==> config.mk <==
export PLATFORM = asap7
export DESIGN_NAME = rc4_prga_decrypt
export DESIGN_NICKNAME = d
export VERILOG_FILES = /design/src/rtl/rc4_pkg.sv /design/src/rtl/rc4_prga_decrypt.sv
export SDC_FILE = /design/constraint.sdc
export NUM_CORES = 1
export LEC_CHECK = 0
export BUFFER_PORTS_ARGS = -buffer_cell BUFx2_ASAP7_75t_R
export CORE_UTILIZATION = 35
export CORNER = BC
export DETAILED_ROUTE_END_ITERATION = 7
export PLACE_DENSITY_LB_ADDON = 0.15
export SETUP_SLACK_MARGIN = 40.0
export SYNTH_ARGS = -nofsm -noshare
export SYNTH_HDL_FRONTEND = slang
export SYNTH_SLANG_ARGS = --single-unit
==> constraint.sdc <==
# times in ps, capacitances in fF
create_clock -name clock -period 275 [get_ports clock]
set_clock_uncertainty 5 [all_clocks]
set_input_delay 27.5 -clock clock [delete_from_list [all_inputs] [get_ports clock]]
set_output_delay 27.5 -clock clock [all_outputs]
set_load 10 [all_outputs]
==> src/rtl/rc4_pkg.sv <==
// Shared RC4 definitions: FSM state encoding, memory geometry and the
// default message length used by the key-schedule and PRGA blocks.
package rc4_pkg;

  localparam int DATA_WIDTH      = 8;
  localparam int S_DEPTH         = 256;
  localparam int MSG_LEN_DEFAULT = 32;

  typedef enum logic [3:0] {
    ST_IDLE   = 4'd0,
    ST_RD_I   = 4'd1,
    ST_WAIT_I = 4'd2,
    ST_RD_J   = 4'd3,
    ST_WAIT_J = 4'd4,
    ST_WR_I   = 4'd5,
    ST_WR_J   = 4'd6,
    ST_RD_F   = 4'd7,
    ST_WAIT_F = 4'd8,
    ST_WR_OUT = 4'd9,
    ST_DONE   = 4'd10
  } rc4_state_e;

endpackage

==> src/rtl/rc4_prga_decrypt.sv <==
// RC4 PRGA walker: generates one keystream byte per 9 cycles from the S RAM,
// XORs it with the matching ciphertext byte and stores the plaintext.
module rc4_prga_decrypt #(
  parameter int MSG_LEN        = 32,
  parameter int MSG_ADDR_WIDTH = 5,
  parameter int S_ADDR_WIDTH   = 8,
  parameter int DATA_WIDTH     = 8
) (
  input  logic                      clock,
  input  logic                      reset,
  input  logic                      start,
  output logic                      done,
  output logic [S_ADDR_WIDTH-1:0]   s_address,
  output logic [DATA_WIDTH-1:0]     s_data,
  output logic                      s_wren,
  input  logic [DATA_WIDTH-1:0]     s_q,
  output logic [MSG_ADDR_WIDTH-1:0] rom_address,
  input  logic [DATA_WIDTH-1:0]     rom_q,
  output logic [MSG_ADDR_WIDTH-1:0] dmsg_address,
  output logic [DATA_WIDTH-1:0]     dmsg_data,
  output logic                      dmsg_wren
);
  import rc4_pkg::*;

  localparam int K_WIDTH = MSG_ADDR_WIDTH + 1;
  localparam logic [K_WIDTH-1:0] K_LAST = K_WIDTH'(MSG_LEN - 1);

  rc4_state_e r_state;
  rc4_state_e w_state_next;

  logic [S_ADDR_WIDTH-1:0] r_i;
  logic [S_ADDR_WIDTH-1:0] r_j;
  logic [K_WIDTH-1:0]      r_k;
  logic [DATA_WIDTH-1:0]   r_si;
  logic [DATA_WIDTH-1:0]   r_sj;
  logic [DATA_WIDTH-1:0]   r_f;
  logic [DATA_WIDTH-1:0]   r_enc;

  // start is honoured only when the walker is parked (IDLE or DONE)
  logic w_launch;
  assign w_launch = ((r_state == ST_IDLE) || (r_state == ST_DONE)) && start;

  // State register
  always_ff @(posedge clock or posedge reset) begin
    if (reset) r_state <= ST_IDLE;
    else       r_state <= w_state_next;
  end

  // Next-state decode: fixed 9-state loop per byte, exit after the last byte
  always_comb begin
    w_state_next = r_state;
    unique case (r_state)
      ST_IDLE:   if (start) w_state_next = ST_RD_I;
      ST_RD_I:   w_state_next = ST_WAIT_I;
      ST_WAIT_I: w_state_next = ST_RD_J;
      ST_RD_J:   w_state_next = ST_WAIT_J;
      ST_WAIT_J: w_state_next = ST_WR_I;
      ST_WR_I:   w_state_next = ST_WR_J;
      ST_WR_J:   w_state_next = ST_RD_F;
      ST_RD_F:   w_state_next = ST_WAIT_F;
      ST_WAIT_F: w_state_next = ST_WR_OUT;
      ST_WR_OUT: w_state_next = (r_k == K_LAST) ? ST_DONE : ST_RD_I;
      ST_DONE:   if (start) w_state_next = ST_RD_I;
      default:   w_state_next = ST_IDLE;
    endcase
  end

  // Datapath registers: indices, captured S values and ciphertext byte
  always_ff @(posedge clock or posedge reset) begin
    if (reset) begin
      r_i   <= '0;
      r_j   <= '0;
      r_k   <= '0;
      r_si  <= '0;
      r_sj  <= '0;
      r_f   <= '0;
      r_enc <= '0;
    end else begin
      if (w_launch) begin
        r_i <= S_ADDR_WIDTH'(1);
        r_j <= '0;
        r_k <= '0;
      end
      unique case (r_state)
        ST_WAIT_I: begin
          r_si <= s_q;
          r_j  <= r_j + S_ADDR_WIDTH'(s_q);
        end
        ST_WAIT_J: r_sj <= s_q;
        ST_WAIT_F: begin
          r_f   <= s_q;
          r_enc <= rom_q;
        end
        ST_WR_OUT: begin
          r_i <= r_i + S_ADDR_WIDTH'(1);
          r_k <= r_k + K_WIDTH'(1);
        end
        default: ;
      endcase
    end
  end

  // Output decode: memory strobes are a pure function of state and registers
  always_comb begin
    done         = 1'b0;
    s_address    = '0;
    s_data       = '0;
    s_wren       = 1'b0;
    rom_address  = '0;
    dmsg_address = '0;
    dmsg_data    = '0;
    dmsg_wren    = 1'b0;
    unique case (r_state)
      ST_RD_I: s_address = r_i;
      ST_RD_J: s_address = r_j;
      // swap; when i==j both writes hit one cell and leave si (== sj) there
      ST_WR_I: begin
        s_address = r_i;
        s_data    = r_sj;
        s_wren    = 1'b1;
      end
      ST_WR_J: begin
        s_address = r_j;
        s_data    = r_si;
        s_wren    = 1'b1;
      end
      ST_RD_F: begin
        s_address   = S_ADDR_WIDTH'(r_si + r_sj);
        rom_address = r_k[MSG_ADDR_WIDTH-1:0];
      end
      ST_WR_OUT: begin
        dmsg_address = r_k[MSG_ADDR_WIDTH-1:0];
        dmsg_data    = r_f ^ r_enc;
        dmsg_wren    = 1'b1;
      end
      ST_DONE: done = 1'b1;
      default: ;
    endcase
  end

endmodule

Yosys cells after proc, flatten, opt, wreduce, memory -nomap -nowiden. Cells that the tools add are included.

Reduce and logical (&&, ||, !) cells: 9. Add/subtract/negate cells: 4. Bitwise operators: 1. Equality and inequality tests: 12. Divide/modulo/power cells: 0. Magnitude comparators: 0. Shift operators: 0. Muxes and demuxes: 17. Multiply operators: 0.

Operator list (count): two-way mux 8 bit (5); case mux 4 bit (10 select lines) (1); case mux 8 bit (3 select lines) (1); adder 8 bit (2); == test 4 x 3 -> 1 bit (second input constant) (4); case mux 8 bit (2 select lines) (1); == test 4 bit (second input constant) (3); two-way mux 6 bit (2); two-way mux 5 bit (2); adder 8 x 1 -> 8 bit (second input constant) (1); == test 4 x 2 -> 1 bit (second input constant) (2); two-way mux 4 bit (2); OR reduction 2 bit (4); XOR 8 bit (1); adder 6 x 1 -> 6 bit (second input constant) (1); == test 6 x 5 -> 1 bit (second input constant) (1); == test 4 x 1 -> 1 bit (second input constant) (1); zero test 4 bit (1); nonzero test 2 bit (2); two-way mux 1 bit (3); != test 2 x 1 -> 1 bit (second input constant) (1); logical AND 1 bit (1); logical OR 1 bit (1).

Memory bits (read-only): 0. Word-level logic and storage cells: 51. Bits in latches: 0. Bits in writable memories: 0. Memories kept: 0. Flip-flop bits (word level): 58. Output and inout port bits: 37.

Longest topological paths before layout. Gate-level depths: netlist of run 1.

Word-level depth: 5. Depth in mapped cells: 9. Depth with buffers taken out: 9.

Worst setup path after synthesis of run 1. OpenSTA, ideal clock, no wires.

Kind: register to output. From: reg r_si[0]. To: out s_address[6]. Data required time: 242.5 ps. Cell stages (with the launch flop): 10. Setup slack: -1.8 ps. Arrival: 244.3 ps. Buffers on the path: 0. Cells stage by stage: DFFASRHQNx1 > OR2x2 > INVx1 > FAx1 > MAJx2 > MAJx2 > MAJx2 > MAJx2 > XNOR2x2 > AO21x1.

Cells in the longest elaborated chain, start to end: 2.

RTL lines: from (decl) (RTL line rc4_prga_decrypt.sv:34) `logic [DATA_WIDTH-1:0] r_si;`; from (signal assigned) (RTL line rc4_prga_decrypt.sv:86) `r_si <= s_q;`; adder 8 bit (RTL line rc4_prga_decrypt.sv:128) `s_address = S_ADDR_WIDTH'(r_si + r_sj);`; case mux 8 bit (3 select lines) (RTL line rc4_prga_decrypt.sv:113) `unique case (r_state)`; to (decl) (RTL line rc4_prga_decrypt.sv:13) `output logic [S_ADDR_WIDTH-1:0] s_address,`.

Every way passes these cells.

Worst setup path in the final report of run 1.
From: reg r_sj[0]. To: out s_address[6].

Cells in the longest elaborated chain, start to end: 2.

RTL lines: from (decl) (RTL line rc4_prga_decrypt.sv:35) `logic [DATA_WIDTH-1:0] r_sj;`; from (signal assigned) (RTL line rc4_prga_decrypt.sv:89) `ST_WAIT_J: r_sj <= s_q;`; adder 8 bit (RTL line rc4_prga_decrypt.sv:128); case mux 8 bit (3 select lines) (RTL line rc4_prga_decrypt.sv:113).

Every way passes these cells.

==> run_results.csv, run 1 <==
group,metric,value,unit
status,status,"complete, but fails checks",
status,violations,"negative setup slack",
timing,finalHoldViolCount,0,
timing,setup_ws,-30.5,ps
cts,htreeDepth,3,
timing,rsz0062_at_grt,"true",
timing,setup_viol,2,
synth,synth_simple_gate_area_share,19.5,%
synth,syn-cell-area,58.2,µm²
final_layout,drive_above_1_share,50.8,%
synth,synthArstFlopShare,100,%
detailed_routing,wire_per_inst,1.91,µm
cts,cts-root-buf,"BUFx4",
synth,seq_area_frac_synth,37.8,%
die,row_count,47,
die,start_util,35.7,%
timing,max_clock_freq,3270,MHz
synth,ys_types,42,
worst_setup_path,startpoint_type,"flip-flop",
hold_path,hold_class,"in -> reg",
detailed_routing,wl,1300,µm
synth,synth_commonest_cells,"DFFASRHQNx1, NAND2x1, OA21x2",
placement,dp_hpwl,905,µm
synth,synth_cells,414,
synth,synth-compound-area-share,24.8,%
synth,synth_comb_area_leader,"compound AO/OA/AOI/OAI gates",
synth,yosys-top-cells-area,"DFFASRHQNx1, OA21x2, NAND2x1",
timing,hold_slack,2.84,ps
final_layout,fin_nets,604,
worst_setup_path,cp_max_fo,2,
power_and_ir_drop,leakage,46.8,nW
worst_setup_path,cp.required,243,ps
synth,synth_most_common_cell,"DFFASRHQNx1",
synth,synthAdderAreaFrac,3.18,%
power_and_ir_drop,ir_drop,7.71,mV
cts,path_clk_slew,14,ps
cts,clk_latency,46,ps
placement,finalWeightedCongestion,0.523,
final_layout,fillerInstances,884,
final_layout,ff_latch_area,22.0,µm²
die,die_h,14.9,µm
die,core_area,163,µm²
run,cap_violations,0,
cts,tritoncts,"done",
synth,yosysTopAreaCellShare,37.8,%
detailed_routing,ant_nets,0,
detailed_routing,viasPerCell,6.49,
detailed_routing,drt-initial-drc-count,91,
final_layout,multi_input_area,33.3,µm²
worst_setup_path,crit_type,"reg -> out",
detailed_routing,firstDrtPassIters,4,
synth,synth_top_cell_by_area,"DFFASRHQNx1",
global_route,grt.total_usage,7.41,%
detailed_routing,m4_length,64,µm
global_route,grt_max_degree,59,
worst_setup_path,cpMaxStageDelayCell,"DFFASRHQNx1",
placement,portBuffers,55,
synth,synth_xor_area_share,7.99,%
die,die_w,14.9,µm
global_route,grt_overflow,0,
worst_setup_path,worstPathCellList,"OR2x2 > INVx2 > FAx1 > MAJx2 > MAJx2 > MAJx2 > MAJx2 > XNOR2x2 > AO21x2 > BUFx6f",
synth,yosysWarnings,1,
final_layout,diodes,0,
detailed_routing,wirelength_m2,551,µm
power_and_ir_drop,p_per_area,36100,mW/mm²
worst_setup_path,arrival,273,ps
placement,placedInstanceArea,66.7,µm²
timing,period_needed,305,ps
worst_setup_path,path_buf_inv,2,
synth,syn_area_per_cell,0.141,µm²
cts,clock-sinks,58,
global_route,grt_pass1_wl,2100,µm
worst_setup_path,end_kind,"output pin",
timing,relSlewSlack,47.9,%
detailed_routing,wl_m3,635,µm
timing,drv_slew,0,
synth,ys_ff_latch,58,
power_and_ir_drop,total_power,2.80,mW
worst_setup_path,path_common_cell,"MAJx2",
global_route,grt_pass1_vias,4154,
die,io_pins,56,
die,die-area,222,µm²
timing,fin_crit_sh,111,%
detailed_routing,vias,4422,
worst_setup_path,critPathTopFamily,"adder cells",
cts,cts_buffer_depth,2,
cts,cts_buffers,9,
synth,synth_flop_cell,"DFFASRHQNx1",
worst_setup_path,max_stage_delay,43,ps
detailed_routing,drc,0,
final_layout,synthToLayoutAreaGrowth,32.9,%
final_layout,design_area,77.4,µm²
timing,tightest_slew,167,ps
-- per-layer routing --
metal,share of wire (%),GRT usage (%),up-vias
M1,-,-,1690
M2,42,17.1,2504
M3,49,14.5,182
M4,4.9,1.57,46
M5,3.7,2.94,0
M6,0,0,0
M7,0,0,-
-- cell type report --
type	count	area share, %
Multi-Input combinational cell	290	43.1
Sequential cell	58	28.4
Timing Repair Buffer	130	17.1
Tap cell	94	3.54
Tie cell	58	3.28
Inverter	36	2.24
Clock buffer	14	2.20
Clock inverter	1	0.0942
-- kinds of logic (layout without fill, tap and decap cells) --
logic type | count (synthesis) | in the layout
other | 1 | 58
adder cells (fa/ha/maj) | 13 | 13
XOR/XNOR | 29 | 29
buffers and inverters | 65 | 181
flip-flops | 58 | 58
AND/OR/NAND/NOR | 125 | 125
AO/OA/AOI/OAI | 123 | 123
-- registers in the layout, summed over array words and instances, names as in the netlist --
register,count
r_k,6
r_i,8
r_enc,8
r_j,8
r_state,4
r_sj,8
r_f,8
r_si,8
-- worst register-to-register path: cells and delay by family (launching register included) --
kind	cells	stage delay [ps]
buf+inv	3	49
flops	1	44
simple gates	2	67
xor+xnor	1	21
compound gates	2	40
-- final timing paths --
path,start,end,slack (ps),cells past startpoint
max,r_sj[0],s_address[6],-30,10
min,start,r_state[0],3,3
max reg2reg,r_state[3],r_j[6],45,8
min reg2reg,r_k[5],r_k[5],42,1
max in group asynchronous,reset,r_si[2],215,3
min in group asynchronous,reset,r_k[1],4,3
-- stage by stage --
stage	TNS, ps	instances	utilization [%]	worst slack (ps)
finish	-56.6	681	47.4	-30.5
global route	-79.2	681	47.4	-39.2
CTS	-60.0	672	46.7	-32.7
detailed placement	0	607	40.9	6.88
global placement	0	607	40.9	8.16
floorplan	0	471	-	10.5
-- where the power goes --
group / leakage, nW / total (mW) / switching (mW) / internal, mW
Combinational: 38.7 / 1.90 / 0.896 / 1.01
Clock: 1.43 / 0.270 / 0.117 / 0.154
Sequential: 6.63 / 0.624 / 0.141 / 0.483
-- layout by cell type (no fill, tap or decap), drive strengths merged, types with 2 or more instances in the layout --
master     netlist  final
BUF             29    144
DFFASRHQN       58     58
TIEHI            1     58
NAND2           44     44
OA21            42     42
INV             36     37
AO21            25     25
NOR2            23     23
XNOR2           20     20
AND2            15     15
OR3             15     15
OAI22           13     13
OAI21           12     12
MAJ             11     11
AND3            10     10
XOR2             9      9
OR2              8      8
OA211            7      7
AO22             6      6
OA222            5      5
AO32             3      3
OR4              3      3
AND4             2      2
NAND3            2      2
AOI21            2      2
FA               2      2
-- timing repair --
item | in CTS | in global routing
cloned | 1 | 0
setup buffers | 27 | 8
hold endpoints to repair | 19 | 2
resized for setup | 126 | 13
setup endpoints to repair | 38 | 37
hold buffers | 22 | 1
pin swaps | 26 | 8
Power figures use the tool's default switching activity.
==> run 2, diff against run 1 <==
--- a/config.mk
+++ b/config.mk
@@ -8,6 +8,7 @@
 export BUFFER_PORTS_ARGS = -buffer_cell BUFx2_ASAP7_75t_R
 export CORE_UTILIZATION = 35
 export CORNER = BC
+export CTS_BUF_LIST = BUFx4_ASAP7_75t_R
 export DETAILED_ROUTE_END_ITERATION = 7
 export PLACE_DENSITY_LB_ADDON = 0.15
 export SETUP_SLACK_MARGIN = 40.0
==> run 2 against run 1 <==
Compared with the run above:
- the run still ends with negative setup slack unresolved
- worst setup slack improved by 0.42 ps
- first-iteration DRC count grew 9.9%
- clock power decreased by 20%
- core utilization fell by 0.26 points
- sequential cell count unchanged
- highest routed layer unchanged
- cell count unchanged
- combinational power barely moved
- fmax grew 0.14%
- sequential share of layout area grew 0.16 points
- total power shrank 1.9%
- largest power group unchanged
- largest cell class unchanged
- global-route usage hardly changed
- critical path type unchanged
==> run_results.csv, run 2 (synthesized netlist as in run 1, its figures left out) <==
group,metric,value,unit
final_layout,drive_above_1_share,50.8,%
worst_setup_path,end_kind,"output pin",
timing,tns,-55.0,ps
cts,cts_buffer_depth,2,
detailed_routing,drt-initial-drc-count,100,
placement,finalWeightedCongestion,0.523,
worst_setup_path,arrival,273,ps
worst_setup_path,cpMaxStageDelayCell,"DFFASRHQNx1",
cts,cts-root-buf,"BUFx4",
power_and_ir_drop,p_clk_share,7.9,%
timing,drv_slew,0,
timing,period_needed,305,ps
global_route,grt_overflow,0,
die,row_count,47,
hold_path,hold_class,"in -> reg",
timing,hold_slack,3.27,ps
worst_setup_path,cp_max_fo,2,
worst_setup_path,max_stage_delay,43,ps
timing,setup_viol,2,
placement,pre_cts_slack,6.88,ps
worst_setup_path,path_common_cell,"MAJx2",
die,start_util,35.7,%
cts,cts_buffers,9,
placement,placedInstanceArea,66.7,µm²
timing,setup_ws,-30.0,ps
timing,rsz0062_at_grt,"true",
global_route,grt_pass1_vias,4155,
detailed_routing,m4_length,66,µm
detailed_routing,ant_nets,0,
placement,portBuffers,55,
worst_setup_path,startpoint_type,"flip-flop",
detailed_routing,vias,4406,
final_layout,design_area,77.0,µm²
status,violations,"negative setup slack",
cts,clock-sinks,58,
timing,max_clock_freq,3280,MHz
power_and_ir_drop,p_sw,1.15,mW
power_and_ir_drop,power_frac_comb,69.3,%
global_route,grt.total_usage,7.43,%
die,core_area,163,µm²
detailed_routing,wirelength_m2,548,µm
power_and_ir_drop,leakage,46.3,nW
detailed_routing,viasPerCell,6.47,
cts,htreeDepth,3,
power_and_ir_drop,p_per_area,35600,mW/mm²
detailed_routing,firstDrtPassIters,4,
final_layout,multi_input_area,33.3,µm²
status,status,"complete, but fails checks",
global_route,grt_pass1_wl,2100,µm
worst_setup_path,path_buf_inv,2,
timing,finalHoldViolCount,0,
detailed_routing,wire_per_inst,1.91,µm
power_and_ir_drop,p_int,1.59,mW
run,cap_violations,0,
global_route,grt_max_degree,59,
final_layout,synthToLayoutAreaGrowth,32.1,%
detailed_routing,wl,1300,µm
final_layout,ff_latch_area,22.0,µm²
placement,dp_hpwl,905,µm
final_layout,fillerInstances,886,
worst_setup_path,worstPathCellList,"OR2x2 > INVx2 > FAx1 > MAJx2 > MAJx2 > MAJx2 > MAJx2 > XNOR2x2 > AO21x2 > BUFx6f",
worst_setup_path,critPathTopFamily,"adder cells",
cts,clk_latency,46,ps
detailed_routing,drc,0,
die,die_w,14.9,µm
power_and_ir_drop,ir_drop,7.67,mV
worst_setup_path,crit_type,"reg -> out",
power_and_ir_drop,seqPwrFrac,22.8,%
worst_setup_path,cp.required,243,ps
final_layout,fin_nets,604,
timing,fin_crit_sh,111,%
detailed_routing,wl_m3,637,µm
cts,tritoncts,"done",
final_layout,diodes,0,
die,die-area,222,µm²
power_and_ir_drop,swShare,42.0,%
final_layout,final_cell_mix,"DFFASRHQNx1, TIEHIx1, BUFx2",
timing,tightest_slew,151,ps
cts,path_clk_slew,14,ps
timing,relSlewSlack,52.9,%
die,io_pins,56,
die,die_h,14.9,µm
-- run 2: cell types whose count changed in the layout (fill, tap and decap cells not counted), sizes merged --
cell  delta
BUF      -3
INV      +3
-- run 2: timing repair --
item | in CTS | in global routing
pin swaps | 26 | 8
hold buffers | 23 | 0
setup buffers | 27 | 8
endpoints found under the hold margin | 23 | 0
gates cloned | 1 | 0
setup endpoints to repair | 38 | 37
gates resized for setup | 126 | 12
-- run 2: power by group through the flow --
stage                     sequential (mW)  combinational (mW)  clock (mW)
after detailed placement            0.673                1.56           0
after global placement              0.671                1.56           0
after floorplan                     0.624                1.43           0
after global routing                0.634                1.97       0.233
after CTS                           0.625                1.86       0.223
final                               0.624                1.90       0.217
-- run 2: per-layer routing --
| layer | vias to the layer above | GRT usage, % | share of wire (%) |
|---|---|---|---|
| M2 | 2482 | 17.2 | 42 |
| M3 | 188 | 14.6 | 49 |
| M5 | 0 | 2.88 | 3.6 |
| M1 | 1690 | - | - |
| M6 | 0 | 0 | 0 |
| M4 | 46 | 1.57 | 5.1 |
| M7 | - | 0 | 0 |
-- run 2: area by class of cell --
type | count | share of cell area (%)
timing repair buffer | 130 | 17.2
clock inverter | 4 | 0.322
clock buffer | 11 | 1.46
multi-input combinational | 290 | 43.3
sequential | 58 | 28.6
inverter | 36 | 2.25
tie | 58 | 3.30
tap | 94 | 3.56
-- run 2: worst paths after layout --
check                            from            to  slack [ps]  depth (start not counted)
min in group asynchronous       reset        r_k[1]          12                          3
min reg2reg                    r_k[5]        r_k[5]          41                          1
min                             start    r_state[0]           3                          3
max in group asynchronous       reset       r_si[5]         215                          3
max                           r_sj[0]  s_address[6]         -30                         10
max reg2reg                r_state[3]        r_j[6]          45                          8
-- run 2: through the flow --
step           utilization (%)  power [mW]  std cells
2_1_floorplan                -        2.06        471
3_3_place_gp              40.9        2.23        607
3_5_place_dp              40.9        2.24        607
4_1_cts                   46.5        2.71        673
5_1_grt                   47.2        2.84        681
6_report                  47.2        2.74        681
-- run 2: tightest hold or removal path, stage by stage --
cell and delay (ps):
BUFx2 13, AO21x1 13, AO32x1 13
==> run 3, diff against run 2 <==
--- a/config.mk
+++ b/config.mk
@@ -6,9 +6,11 @@
 export NUM_CORES = 1
 export LEC_CHECK = 0
 export BUFFER_PORTS_ARGS = -buffer_cell BUFx2_ASAP7_75t_R
+export CORE_MARGIN = 0.75
 export CORE_UTILIZATION = 35
 export CORNER = BC
 export CTS_BUF_LIST = BUFx4_ASAP7_75t_R
+export CTS_CLUSTER_SIZE = 16
 export DETAILED_ROUTE_END_ITERATION = 7
 export PLACE_DENSITY_LB_ADDON = 0.15
 export SETUP_SLACK_MARGIN = 40.0
==> run 3 against run 2 <==
Compared with the run above:
- the run still ends with negative setup slack unresolved
- combinational power barely moved
- critical endpoint unchanged
- count of clock-buffer cells in the layout stayed put
- fmax down 0.37%
- hold slack improved by 1.2 ps
- die area decreased by 6.6%
- worst setup slack lost 1.1 ps
- highest routed layer unchanged
- largest cell class unchanged
- total power fell by 1.1%
- non-clock buffer count decreased by 3
==> run_results.csv, run 3 (synthesized netlist as in run 1, its figures left out) <==
group,metric,value,unit
status,status,"complete, but fails checks",
die,start_util,35.7,%
global_route,grt.total_usage,7.85,%
worst_setup_path,end_kind,"output pin",
timing,max_clock_freq,3270,MHz
detailed_routing,drt-initial-drc-count,98,
timing,relSlewSlack,53.9,%
timing,fin_crit_sh,111,%
die,io_pins,56,
timing,tightest_slew,147,ps
final_layout,synthToLayoutAreaGrowth,31.0,%
cts,cts_buffers,9,
detailed_routing,wire_per_inst,1.91,µm
global_route,grt_pass1_wl,2060,µm
final_layout,diodes,0,
cts,tritoncts,"done",
cts,cts-root-buf,"BUFx4",
die,die_w,14.4,µm
detailed_routing,firstDrtPassIters,3,
power_and_ir_drop,swShare,42.4,%
power_and_ir_drop,p_sw,1.15,mW
global_route,grt_max_degree,59,
power_and_ir_drop,power_frac_comb,69.0,%
power_and_ir_drop,p_int,1.56,mW
placement,finalWeightedCongestion,0.530,
timing,rsz0062_at_grt,"true",
placement,portBuffers,55,
worst_setup_path,arrival,274,ps
hold_path,hold_path.startpoint,"start",
die,row_count,47,
power_and_ir_drop,total_power,2.71,mW
detailed_routing,vias,4453,
timing,finalHoldViolCount,0,
timing,setup_ws,-31.2,ps
cts,clock-sinks,58,
worst_setup_path,max_stage_delay,43,ps
worst_setup_path,cp_max_fo,2,
cts,htreeDepth,3,
run,cap_violations,0,
detailed_routing,drc,0,
global_route,grt_pass1_vias,4122,
global_route,grt_overflow,0,
timing,tns,-64.9,ps
final_layout,fin_nets,601,
worst_setup_path,cp.required,243,ps
worst_setup_path,path_common_cell,"MAJx2",
power_and_ir_drop,seqPwrFrac,22.9,%
timing,hold_slack,4.52,ps
worst_setup_path,worstPathCellList,"OR2x2 > INVx2 > FAx1 > MAJx2 > MAJx2 > MAJx2 > MAJx2 > XNOR2x2 > AO21x2 > BUFx6f",
power_and_ir_drop,leakage,45.1,nW
placement,dp_hpwl,884,µm
power_and_ir_drop,p_per_area,35600,mW/mm²
timing,period_needed,306,ps
power_and_ir_drop,p_clk_share,8.1,%
cts,cts_buffer_depth,2,
final_layout,final_cell_mix,"DFFASRHQNx1, TIEHIx1, BUFx2",
worst_setup_path,r2r-start,"r_j[0]",
hold_path,hold_class,"in -> reg",
worst_setup_path,crit_start,"r_si[0]",
cts,path_clk_slew,15,ps
detailed_routing,viasPerCell,6.57,
die,die_h,14.4,µm
timing,setup_viol,3,
worst_setup_path,startpoint_type,"flip-flop",
die,die-area,207,µm²
die,core_area,163,µm²
worst_setup_path,crit_type,"reg -> out",
final_layout,drive_above_1_share,50.5,%
power_and_ir_drop,ir_drop,7.75,mV
detailed_routing,wl,1300,µm
worst_setup_path,cpMaxStageDelayCell,"DFFASRHQNx1",
detailed_routing,ant_nets,0,
cts,clk_latency,46,ps
status,violations,"negative setup slack",
timing,drv_slew,0,
-- run 3: cell count changes in the layout (fill, tap and decap cells not counted), sizes merged --
cell,delta
BUF,-3
-- run 3: final timing paths --
kind / to / slack (ps) / cells past startpoint
worst max-delay path: s_address[6] / -31 / 10
worst min-delay path: r_state[0] / 5 / 3
worst max register to register: r_j[6] / 47 / 9
worst min register to register: r_j[5] / 42 / 1
max in group asynchronous: r_sj[4] / 215 / 3
min in group asynchronous: r_k[1] / 13 / 3
-- run 3: critical path: cells and delay by family, from the launching register on --
family / cells / cell delay, ps
AOI/OAI and AO/OA: 1 / 15
xor gates and xnor gates: 1 / 20
adders and majority gates: 5 / 103
buffers and inverters: 2 / 23
DFF: 1 / 43
and+or+nand+nor: 1 / 22
-- run 3: power by group through the flow --
stage          sequential, mW  clock [mW]  combinational [mW]
2_1_floorplan           0.624           0                1.43
3_3_place_gp            0.674           0                1.55
3_5_place_dp            0.676           0                1.56
4_1_cts                 0.621       0.224                1.85
5_1_grt                 0.630       0.235                1.94
6_report                0.621       0.220                1.87
-- run 3: cell type report --
type                    count  area [µm²]
multi-input cells         290        33.3
flip-flops and latches     58        22.0
well taps                  94        2.74
clock inverters             4       0.248
fillers                   846        86.8
repair buffers            127        12.7
tie cells                  58        2.54
clock buffers              11        1.12
inverters                  36        1.71
-- run 3: stage by stage --
step	std cells	setup slack, ps	instance area (µm²)	util (%)
floorplan	471	10.5	60.8	-
global placement	605	8.13	66.6	40.8
detailed placement	605	6.56	66.6	40.8
CTS	671	-33.9	75.2	46.1
global route	678	-42.2	76.3	46.8
finish	678	-31.2	76.3	46.8
-- run 3: per-layer routing --
metal	global-route usage [%]	vias to the layer above	routed length [µm]
M2	17.7	2514	529
M4	1.77	48	73
M5	2.62	0	38
M7	0	-	0
M1	-	1684	-
M3	16.1	207	656
M6	0	0	0
-- run 3: timing repair --
action,4_1_cts,5_1_grt
gates cloned,1,0
setup buffers,29,4
endpoints found under the hold margin,21,4
pin swaps,24,7
hold buffers,21,3
setup endpoints to repair,38,43
gates resized for setup,105,14
